$ cat config.mk
export PLATFORM = ihp-sg13g2
export DESIGN_NAME = mul_err_monitor
export DESIGN_NICKNAME = d
export VERILOG_FILES = /design/src/rtl/mul_err_pkg.sv /design/src/rtl/mul_err_acc.sv /design/src/rtl/mul_err_monitor.sv
export SDC_FILE = /design/constraint.sdc
export NUM_CORES = 1
export LEC_CHECK = 0
export ABC_AREA = 1
export BUFFER_PORTS_ARGS = -buffer_cell sg13g2_buf_1
export CAP_MARGIN = 20
export CORE_ASPECT_RATIO = 0.7
export CORE_MARGIN = 20
export CORE_UTILIZATION = 60
export CTS_CLUSTER_SIZE = 5
export DETAILED_ROUTE_END_ITERATION = 8
export PLACE_DENSITY = 0.82
export REMOVE_ABC_BUFFERS = 1
export SKIP_CTS_REPAIR_TIMING = 1
export SYNTH_ARGS = -nofsm -noshare
export SYNTH_HDL_FRONTEND = slang
export SYNTH_SLANG_ARGS = --single-unit
$ cat constraint.sdc
create_clock -name clk -period 3.5 [get_ports clk]
set_input_delay 0.7 -clock clk [delete_from_list [all_inputs] [get_ports clk]]
set_output_delay 0.7 -clock clk [all_outputs]
set_load 0.02 [all_outputs]
$ cat src/rtl/mul_err_pkg.sv
// Shared types and helpers for the approximate-multiplier error monitor.
package mul_err_pkg;

  typedef enum logic [1:0] {
    IDLE  = 2'd0,
    RUN   = 2'd1,
    DRAIN = 2'd2,
    DONE  = 2'd3
  } state_t;

  localparam int SUM_W_DEF = 40;

  // Error distance spans the zero-extended product plus the multiplier's carry-out bit.
  function automatic int ed_w(input int width);
    return 2 * width + 1;
  endfunction

endpackage

$ cat src/rtl/mul_err_acc.sv
// Accumulate stage: saturating ED sum, sample/error counters and running max ED.
// Argmax operand registers exist only when MUL_ERR_ARGMAX_EN is defined.
module mul_err_acc
  import mul_err_pkg::*;
#(
  parameter int WIDTH   = 8,
  parameter int NSAMP_W = 16,
  parameter int SUM_W   = SUM_W_DEF,
  localparam int ED_W   = ed_w(WIDTH)
) (
  input  logic               clk,
  input  logic               rst_n,
  input  logic               clear,
  input  logic               en,
  input  logic [ED_W-1:0]    ed,
`ifdef MUL_ERR_ARGMAX_EN
  input  logic [WIDTH-1:0]   op_in1,
  input  logic [WIDTH-1:0]   op_in2,
  output logic [WIDTH-1:0]   max_in1,
  output logic [WIDTH-1:0]   max_in2,
`endif
  output logic [NSAMP_W-1:0] sample_cnt,
  output logic [NSAMP_W-1:0] err_cnt,
  output logic [SUM_W-1:0]   ed_sum,
  output logic [ED_W-1:0]    ed_max
);

  logic [SUM_W:0] sum_ext;
  logic           ed_is_max;

  // One extra bit catches the carry so the sum can pin at all-ones instead of wrapping.
  assign sum_ext   = {1'b0, ed_sum} + (SUM_W + 1)'(ed);
  assign ed_is_max = ed > ed_max;

  always_ff @(posedge clk or negedge rst_n) begin
    if (!rst_n) begin
      sample_cnt <= '0;
      err_cnt    <= '0;
      ed_sum     <= '0;
      ed_max     <= '0;
    end else if (clear) begin
      sample_cnt <= '0;
      err_cnt    <= '0;
      ed_sum     <= '0;
      ed_max     <= '0;
    end else if (en) begin
      sample_cnt <= sample_cnt + NSAMP_W'(1);
      if (ed != '0) err_cnt <= err_cnt + NSAMP_W'(1);
      ed_sum <= sum_ext[SUM_W] ? '1 : sum_ext[SUM_W-1:0];
      if (ed_is_max) ed_max <= ed;
    end
  end

`ifdef MUL_ERR_ARGMAX_EN
  // Strict comparison keeps the operands of the first sample to reach the max.
  always_ff @(posedge clk or negedge rst_n) begin
    if (!rst_n) begin
      max_in1 <= '0;
      max_in2 <= '0;
    end else if (clear) begin
      max_in1 <= '0;
      max_in2 <= '0;
    end else if (en && ed_is_max) begin
      max_in1 <= op_in1;
      max_in2 <= op_in2;
    end
  end
`endif

endmodule

$ cat src/rtl/mul_err_monitor.sv
// Streaming error-statistics collector for the approximate Dadda multiplier.
// Optional argmax outputs (max_in1/max_in2) are enabled by defining MUL_ERR_ARGMAX_EN.
module mul_err_monitor
  import mul_err_pkg::*;
#(
  parameter int WIDTH   = 8,
  parameter int NSAMP_W = 16,
  parameter int SUM_W   = SUM_W_DEF,
  localparam int ED_W   = ed_w(WIDTH)
) (
  input  logic               clk,
  input  logic               rst_n,
  input  logic               start,
  input  logic [NSAMP_W-1:0] num_samples,
  input  logic               in_valid,
  output logic               in_ready,
  input  logic [WIDTH-1:0]   in1,
  input  logic [WIDTH-1:0]   in2,
  input  logic [ED_W-1:0]    approx,
  output logic               busy,
  output logic               done,
  output logic [NSAMP_W-1:0] sample_cnt,
  output logic [NSAMP_W-1:0] err_cnt,
  output logic [SUM_W-1:0]   ed_sum,
  output logic [ED_W-1:0]    ed_max
`ifdef MUL_ERR_ARGMAX_EN
  ,
  output logic [WIDTH-1:0]   max_in1,
  output logic [WIDTH-1:0]   max_in2
`endif
);

  state_t             state, state_next;
  logic [NSAMP_W-1:0] accepted;
  logic [NSAMP_W-1:0] n_lat;
  logic               start_ok;
  logic               hs;
  logic               last_hs;

  logic               s1_valid;
  logic [WIDTH-1:0]   s1_in1, s1_in2;
  logic [ED_W-1:0]    s1_approx;
  logic               s2_valid;
  logic [ED_W-1:0]    s2_ed;
`ifdef MUL_ERR_ARGMAX_EN
  logic [WIDTH-1:0]   s2_in1, s2_in2;
`endif

  logic [2*WIDTH-1:0] exact;
  logic [ED_W-1:0]    exact_ext;
  logic [ED_W-1:0]    ed_calc;

  assign start_ok = start && (state == IDLE || state == DONE);
  assign in_ready = (state == RUN) && (accepted < n_lat);
  assign hs       = in_valid && in_ready;
  assign last_hs  = hs && ((accepted + NSAMP_W'(1)) == n_lat);
  assign busy     = (state == RUN) || (state == DRAIN);
  assign done     = (state == DONE);

  always_ff @(posedge clk or negedge rst_n) begin
    if (!rst_n) state <= IDLE;
    else        state <= state_next;
  end

  // In DRAIN no new samples enter, so S2 holding data with S1 empty means the last sample.
  always_comb begin
    state_next = state;
    case (state)
      IDLE, DONE: if (start) state_next = (num_samples == '0) ? DONE : RUN;
      RUN:        if (last_hs) state_next = DRAIN;
      DRAIN:      if (s2_valid && !s1_valid) state_next = DONE;
      default:    state_next = IDLE;
    endcase
  end

  always_ff @(posedge clk or negedge rst_n) begin
    if (!rst_n) begin
      accepted <= '0;
      n_lat    <= '0;
    end else if (start_ok) begin
      accepted <= '0;
      n_lat    <= num_samples;
    end else if (hs) begin
      accepted <= accepted + NSAMP_W'(1);
    end
  end

  always_ff @(posedge clk or negedge rst_n) begin
    if (!rst_n) begin
      s1_valid  <= 1'b0;
      s1_in1    <= '0;
      s1_in2    <= '0;
      s1_approx <= '0;
    end else begin
      s1_valid <= hs && !start_ok;
      if (hs) begin
        s1_in1    <= in1;
        s1_in2    <= in2;
        s1_approx <= approx;
      end
    end
  end

  assign exact     = {{WIDTH{1'b0}}, s1_in1} * {{WIDTH{1'b0}}, s1_in2};
  assign exact_ext = {1'b0, exact};
  assign ed_calc   = (exact_ext >= s1_approx) ? (exact_ext - s1_approx)
                                              : (s1_approx - exact_ext);

  always_ff @(posedge clk or negedge rst_n) begin
    if (!rst_n) begin
      s2_valid <= 1'b0;
      s2_ed    <= '0;
    end else begin
      s2_valid <= s1_valid && !start_ok;
      if (s1_valid) s2_ed <= ed_calc;
    end
  end

`ifdef MUL_ERR_ARGMAX_EN
  always_ff @(posedge clk or negedge rst_n) begin
    if (!rst_n) begin
      s2_in1 <= '0;
      s2_in2 <= '0;
    end else if (s1_valid) begin
      s2_in1 <= s1_in1;
      s2_in2 <= s1_in2;
    end
  end
`endif

  mul_err_acc #(
    .WIDTH   (WIDTH),
    .NSAMP_W (NSAMP_W),
    .SUM_W   (SUM_W)
  ) u_acc (
    .clk        (clk),
    .rst_n      (rst_n),
    .clear      (start_ok),
    .en         (s2_valid),
    .ed         (s2_ed),
`ifdef MUL_ERR_ARGMAX_EN
    .op_in1     (s2_in1),
    .op_in2     (s2_in2),
    .max_in1    (max_in1),
    .max_in2    (max_in2),
`endif
    .sample_cnt (sample_cnt),
    .err_cnt    (err_cnt),
    .ed_sum     (ed_sum),
    .ed_max     (ed_max)
  );

endmodule

== Word level (Yosys, flattened, before mapping) ==
Cells that the tools add are included.
W data, S select, Z words.

* Multipliers: 1
* Eq/ne operators: 7
* $lt $le $gt $ge: 3
* $add $sub $neg: 6
* Reduce and logical (&&, ||, !) cells: 22
* Multiplexer cells: 19

{| class="wikitable"
|+ Operator list
! kind !! count
|-
| $mux W40 || 3
|-
| $mux W16 || 7
|-
| $mux W17 || 4
|-
| $add A16 B1 Y16 const B || 3
|-
| $add A40 B17 Y41 || 1
|-
| $ge A16 B17 Y1 || 1
|-
| $gt A17 B17 Y1 || 1
|-
| $reduce_bool A17 Y1 || 1
|-
| $sub A16 B17 Y17 || 1
|-
| $sub A17 B16 Y17 || 1
|-
| $eq A16 B16 Y1 || 1
|-
| $logic_not A16 Y1 || 1
|-
| $lt A16 B16 Y1 || 1
|-
| $mul A8 B8 Y16 || 1
|-
| $mux W2 || 4
|-
| $reduce_bool A2 Y1 || 4
|-
| $logic_and A1 B1 Y1 || 7
|-
| $pmux W2 S3 || 1
|-
| $eq A2 B2 Y1 const B || 2
|-
| $ne A2 B2 Y1 const B || 2
|-
| $reduce_and A2 Y1 || 2
|-
| $reduce_and A3 Y1 || 1
|-
| $eq A2 B1 Y1 const B || 1
|-
| $logic_not A1 Y1 || 2
|-
| 4 further kinds || 5
|}

* Word-level logic and storage cells: 71
* Register bits after elaboration: 175

== Depth between registers and ports, before layout ==
Gate-level depths: netlist of run 1.

* Depth in word-level cells: 6
* Mapped depth: 50

== Hierarchy ==
A second synthesis of run 1 with hierarchy kept.

* Cells, all modules: 1855
* Area, all modules: 23740.7 µm²

{| class="wikitable"
|+ Modules (own cells, without submodules)
! module !! instances !! cells an instance !! area an instance (µm²) !! sequential area each (µm²)
|-
| mul_err_monitor || 1 || 1099 || 13785.4 || 4213.0
|-
| mul_err_acc || 1 || 756 || 9955.3 || 4360.0
|}

== Worst setup path before layout of run 1 ==
OpenSTA, ideal clock, no wires.

* Path type: reg2reg
* Start point: reg s1_in1[0]
* End point: reg s2_ed[12]
* Data arrival time: 3.101 ns
* Path buffers: 4
* Cell stages (with the launch flop): 41
* Data required time: 3.381 ns
* Path slack: 0.280 ns
* Library setup time: 0.119 ns
* Cells stage by stage: dfrbpq_1 buf_16 nand2_2 nand2b_2 nand3_1 and2_1 buf_4 xnor2_1 xnor2_1 xnor2_1 xor2_1 xnor2_1 xnor2_1 nand2_2 nand2_2 nand2_2 nand2_2 nand2_2 [5 not listed] buf_8 nand2_2 nor2_2 nand3_1 nand2_1 nand2_2 nand2_2 nand2_2 buf_8 inv_16 nand2_2 o21ai_1 a21oi_2 nand2b_2 nand2_1 nand2b_2 nand3_1 nand2_2

* Longest elaborated chain between the ends: 3

{| class="wikitable"
|+ RTL lines
! what !! line !! text
|-
| from (decl) || mul_err_monitor.sv:41 || <nowiki>logic [WIDTH-1:0] s1_in1, s1_in2;</nowiki>
|-
| from (signal assigned) || mul_err_monitor.sv:97 || <nowiki>s1_in1 <= in1;</nowiki>
|-
| $mul A8 B8 Y16 (*) || mul_err_monitor.sv:104 || <nowiki>assign exact = {{WIDTH{1'b0}}, s1_in1} * {{WIDTH{1'b0}}, s1_in2};</nowiki>
|-
| $sub A17 B16 Y17, or another cell as far along || mul_err_monitor.sv:107 || <nowiki>: (s1_approx - exact_ext);</nowiki>
|-
| $mux W17 (*) || mul_err_monitor.sv:106 || <nowiki>assign ed_calc = (exact_ext >= s1_approx) ? (exact_ext - s1_approx)</nowiki>
|-
| to (signal assigned) || mul_err_monitor.sv:115 || <nowiki>if (s1_valid) s2_ed <= ed_calc;</nowiki>
|-
| to (decl) || mul_err_monitor.sv:44 || <nowiki>logic [ED_W-1:0] s2_ed;</nowiki>
|}

Mark *: on every way between the ends. The rest lies on a longest branch, timed or not.
A chain may end at the register's enable or synchronous reset.

== Worst setup path in the final report of run 1 ==
* Start point: reg u_acc.ed_sum[1]
* End point: reg u_acc.ed_sum[23]

* Longest elaborated chain between the ends: 4

{| class="wikitable"
|+ RTL lines
! what !! line !! text
|-
| from (decl) || mul_err_acc.sv:24 || <nowiki>output logic [SUM_W-1:0] ed_sum,</nowiki>
|-
| from (signal assigned) || mul_err_acc.sv:49 || <nowiki>ed_sum <= sum_ext[SUM_W] ? '1 : sum_ext[SUM_W-1:0];</nowiki>
|-
| $add A40 B17 Y41 || mul_err_acc.sv:32 || <nowiki>assign sum_ext = {1'b0, ed_sum} + (SUM_W + 1)'(ed);</nowiki>
|-
| $mux W40 || mul_err_acc.sv:49 ||
|-
| $mux W40 || mul_err_acc.sv:46 || <nowiki>end else if (en) begin</nowiki>
|-
| $mux W40 || mul_err_acc.sv:41 || <nowiki>end else if (clear) begin</nowiki>
|}

No other way between the ends. The select of a mux whose other input is x is not followed.

==> metrics.txt, run 1 <==
gr ovfl total=0; Slew Limit Fails=0; largest net degree at the start of global routing=17; die area=57100 um^2; Die Y=206 um; crit path kind=flop to flop; max-cap viol count=0; Worst Setup End Kind=flop; critical path required time=3.74 ns; reg-to-reg slack, setup=-0.25 ns; antenna viol nets, final=0; IO buf count=144; CTS tree=built; Metal3 wire len=21.8 mm; Non-Filler Instances=2142; worst skew pair latency=0.37 ns; CP peak stage delay=0.20 ns; Reg2Reg Capture Point=u_acc.ed_sum[23]; via count=12.7k; max-fanout violation count=1; Final WS setup=-0.250 ns; commonest non-fill, non-tap cell in the layout=nand2_1; status=finished, violations left; die outline width=277 um; crit path DAT=3.98 ns; worst reg2reg startpoint=u_acc.ed_sum[1]; Area Growth Syn to Fin=14.2%; GRT Util Overall=10.5%; Routed Metal4 length=1.76 mm; Sink Count=175; Setup crit end=u_acc.ed_sum[23]; Crit. Startpoint=u_acc.ed_sum[1]; Routed Metal2 length=25.0 mm; CTS root buf=buf_8; failing checks=fanout limit, setup timing; drt wl/cell=22.7 um; share of cells above drive strength 1=11.1%; Reg clk slew, reported paths=0.03 ns; endpoints failing setup=49; Core ar.=38500 um^2; drt via density=5.92; unrepaired setup endpoints after global routing=true; Startpoint Class=flop; vias in the first global route=12.2k; residual DRC count=0; num rows=43; Mapped Area=23600 um^2; Initial DRC Count=669; Pre-antenna DRT Iters=4; worst slew pin tran=0.488 ns; # diodes=0; top layer in use=Metal5; global-route wire length before repair=74.3 mm; most frequent cells in the layout=nand2_1 (318), buf_1 (304), inv_1 (263); crit-path most repeated cell=o21ai_1; final WL=48.5 mm; DP Cell Count=2019; I/O pin count=145; average cell area after synthesis=12.8 um^2; fin util=70.2%; RePlAce Congestion=0.530; tap cell count=0; FF+latch count, synth=175; sequential area share after synthesis=36.3%; hpwl dp=36.5 mm; crit-path max FO=6; Max stage delay cell, worst path=dfrbpq_2; Synth Warn #=1; Num CTS Buffers=49; R2R depth=36; Max Clock Skew=0.0111 ns; fin nets=2182; Synth Instances=1843; Min-Delay Path Class=flop to flop; Fmax achieved=0.267 GHz; fin crit period=3.75 ns; Max clock buf depth=3; H-tree levels=5; Starting Density=61.4%; Final period util=107%; number of different library cells in the post-synthesis netlist=37; Rel. slew slack=80.6%; initial antenna violation count=0; final hold vios=0
## logic make-up after synthesis
group / share of synthesized area (%)
DFF: 36.3
buffers and inverters: 11.1
and+or+nand+nor: 31.0
AOI/OAI and AO/OA: 10.9
muxes: 2.69
xor gates and xnor gates: 8.05
## sequential cells by signal (all words and copies together), names as in the netlist
signal and cells:
u_acc.err_cnt 16, accepted 16, u_acc.sample_cnt 16, s1_approx 17
s2_valid 1, state 2, n_lat 16, u_acc.ed_max 17
s1_in1 8, s1_valid 1, s2_ed 17, s1_in2 8
u_acc.ed_sum 40
## Yosys cell counts, drive strengths merged
library cell,count,area (um^2)
nand3,85,771
a21o,9,114
a221oi,7,102
nand2b,37,363
and4,1,14.5
xor2,39,566
nor3,58,533
o21ai,137,1240
and3,1,12.7
nand3b,8,102
xnor2,92,1340
inv,258,1450
nor4,14,152
nand4,15,163
or4,1,14.5
buf,95,1170
dfrbpq,175,8570
and2,15,136
nor2b,38,345
or2,5,45.4
a21oi,87,833
nor2,182,1340
a22oi,26,282
nand2,423,3330
mux2,35,635
## area by class of cell
cell class                      instances  area, um^2
Clock buffer                           49        1500
Fill cell                            1855       11500
Multi-Input combinational cell       1315       12600
Timing Repair Buffer                  330        2730
Clock inverter                         15        81.6
Inverter                              258        1450
Sequential cell                       175        8600
## critical path: cells and delay by family (launching register included)
| kind | cells | cell delay (ns) |
|---|---|---|
| buf+inv | 6 | 0.51 |
| xor+xnor | 1 | 0.16 |
| compound gates | 12 | 1.24 |
| flops | 1 | 0.20 |
| simple gates | 17 | 1.51 |
## metrics by stage
step	setup WS (ns)	instance area (um^2)	TNS, ns	hold slack (ns)
after floorplan	-0.382	22500	-13.85	0.279
after global placement	-0.0443	24500	-0.325	0.273
after detailed placement	-0.131	24500	-2.57	0.280
after CTS	-0.251	26100	-7.12	0.283
after global routing	-0.463	27000	-17.82	0.312
final	-0.250	27000	-5.75	0.287
## worst min-delay path by stage
| stage | startpoint | endpoint | cells after the start |
|---|---|---|---|
| floorplan | accepted[2] | accepted[2] | 2 |
| global placement | u_acc.err_cnt[15] | u_acc.err_cnt[15] | 1 |
| detailed placement | u_acc.err_cnt[15] | u_acc.err_cnt[15] | 1 |
| CTS | u_acc.err_cnt[15] | u_acc.err_cnt[15] | 1 |
| global route | u_acc.err_cnt[15] | u_acc.err_cnt[15] | 1 |
| finish | u_acc.err_cnt[15] | u_acc.err_cnt[15] | 1 |
## per-layer routing
metal,vias up,GRT usage [%]
Metal2,5777,25.1
Metal5,-,0
Metal4,2,0.0535
Metal3,351,17.7
Metal1,6558,-
Power of run 1 is left out: the tool's default activity adds up to more than one toggle a clock period on the data nets, which glitch-free logic cannot reach.
==> run 2: changes to the inputs <==
--- a/config.mk
+++ b/config.mk
@@ -9,7 +9,7 @@
 export BUFFER_PORTS_ARGS = -buffer_cell sg13g2_buf_1
 export CAP_MARGIN = 20
 export CORE_ASPECT_RATIO = 0.7
-export CORE_MARGIN = 20
+export CORE_MARGIN = 22
 export CORE_UTILIZATION = 60
 export CTS_CLUSTER_SIZE = 5
 export DETAILED_ROUTE_END_ITERATION = 8
==> run 2 against run 1 <==
  * The run still ends with fanout limit, setup timing unresolved
  * Die area increased by 3.4%
  * Setup slack better by 0.11 ns
  * Cell count decreased by 0.75%
  * Non-clock buffer count fell by 16
  * Sequential share of layout area rose by 0.20 points
  * Wire length grew 1.1%
  * Critical path type unchanged
==> metrics.txt, run 2 (synthesis results as in run 1) <==
gr ovfl total=0 (unchanged); Slew Limit Fails=0 (unchanged); crit path kind=flop to flop (unchanged); post-route cell area=26800 um^2 (was 27000 um^2); Reg clk slew, reported paths=0.03 ns (about the same); RePlAce Congestion=0.547 (was 0.530); drt via density=5.98 (was 5.92); Routed Metal2 length=24.9 mm (was 25.0 mm); CTS root buf=buf_8 (unchanged); tap cell count=0 (unchanged); I/O pin count=145 (unchanged); CP peak stage delay=0.25 ns (was 0.20 ns); area taken by multi-input logic gates=12600 um^2 (about the same); register area=8600 um^2 (about the same); residual DRC count=0 (unchanged); Fmax achieved=0.275 GHz (was 0.267 GHz); crit-path max FO=8 (was 6); hpwl dp=37.4 mm (was 36.5 mm); vias in the first global route=12.2k (about the same); num rows=43 (unchanged); initial antenna violation count=0 (unchanged); final WL=49.1 mm (was 48.5 mm); Final WS setup=-0.143 ns (was -0.250 ns); Die Y=210 um (was 206 um); Core ar.=38500 um^2 (about the same); Starting Density=61.3% (was 61.4%); CP Buf/Inv Count=3 (was 6); antenna viol nets, final=0 (unchanged); failing checks=fanout limit, setup timing (unchanged); CTS tree=built (unchanged); commonest non-fill, non-tap cell in the layout=nand2_1 (unchanged); via count=12.7k (about the same); Min-Delay Path Class=flop to flop (unchanged); crit path DAT=3.90 ns (was 3.98 ns); Worst Setup End Kind=flop (unchanged); Num CTS Buffers=49 (unchanged); max-fanout violation count=1 (unchanged); Top delay family on crit path=simple AND/OR/NAND/NOR gates (unchanged); Pre-antenna DRT Iters=5 (was 4); status=finished, violations left (unchanged); global-route wire length before repair=75.3 mm (was 74.3 mm); Metal3 wire len=21.7 mm (was 21.8 mm); placed cell areas=24400 um^2 (was 24500 um^2); Rel. slew slack=82.2% (was 80.6%); most frequent cells in the layout=nand2_1 (325), buf_1 (291), inv_1 (264) (was nand2_1 (318), buf_1 (304), inv_1 (263)); max-cap viol count=0 (unchanged); crit-path most repeated cell=nand2_2 (was o21ai_1); worst skew pair latency=0.38 ns (was 0.37 ns); max FFs per register=40 (unchanged); Max Clock Skew=0.00923 ns (was 0.0111 ns); GRT Util Overall=10.3% (was 10.5%); final hold vios=0 (unchanged); share of cells above drive strength 1=10.6% (was 11.1%); fin crit period=3.64 ns (was 3.75 ns); Max stage delay cell, worst path=dfrbpq_2 (unchanged); Startpoint Class=flop (unchanged); die area=59100 um^2 (was 57100 um^2); Fillers=1888 (was 1855); Routed Metal4 length=2.40 mm (was 1.76 mm); Area Growth Syn to Fin=13.5% (was 14.2%); endpoints failing setup=34 (was 49); H-tree levels=5 (unchanged); unrepaired setup endpoints after global routing=true (unchanged); IO buf count=144 (unchanged); Hold Worst Slack=0.290 ns (was 0.287 ns); Top reg by flops=u_acc.ed_sum (unchanged); Sink Count=175 (unchanged); # diodes=0 (unchanged); Initial DRC Count=729 (was 669); Max clock buf depth=3 (unchanged); worst slew pin tran=0.447 ns (was 0.488 ns); die outline width=281 um (was 277 um); fin nets=2166 (was 2182); drt wl/cell=23.1 um (was 22.7 um); largest net degree at the start of global routing=17 (unchanged); Final period util=104% (was 107%); critical path required time=3.76 ns (was 3.74 ns); fin util=69.6% (was 70.2%)
run 2: routing by layer:
metal	global-route usage [%]	vias to the layer above	part of all wire, %
Metal1	-	6515	-
Metal2	25.0	5733	51
Metal3	16.8	445	44
Metal4	0.233	13	4.9
Metal5	0	-	0.079
run 2: final cells by class:
class / instances / share of cell area, %
inverters: 258 / 5.41
flip-flops and latches: 175 / 32.1
clock buffers: 49 / 5.61
repair buffers: 314 / 9.63
clock inverters: 15 / 0.305
multi-input cells: 1315 / 47.0
run 2: worst reg2reg max path, delay by kind of cell, from the launching register on:
family                    cells  stage delay, ns
and+or+nand+nor              26            1.98
buffers and inverters         3            0.29
DFF                           1            0.25
xor gates and xnor gates      6            0.90
AOI/OAI and AO/OA             2            0.13
run 2: path summary, 6_finish.rpt:
check | startpoint | to | slack [ns] | cells after the start
min in group asynchronous | rst_n | u_acc.sample_cnt[12] | 0.73 | 1
worst min register to register | u_acc.err_cnt[15] | u_acc.err_cnt[15] | 0.29 | 1
max in group asynchronous | rst_n | s1_approx[6] | 1.90 | 5
worst max register to register | s1_in1[0] | s2_ed[13] | -0.14 | 37
worst max-delay path | s1_in1[0] | s2_ed[13] | -0.14 | 37
worst min-delay path | u_acc.err_cnt[15] | u_acc.err_cnt[15] | 0.29 | 1
run 2: stage by stage:
step	setup WS, ns	instances	TNS (ns)
floorplan	-0.382	1748	-13.85
global placement	0.0111	2005	0
detailed placement	-0.146	2005	-1.52
CTS	-0.198	2069	-2.88
global route	-0.446	2126	-14.50
finish	-0.143	2126	-1.44
Power of run 2 is left out for the same reason.
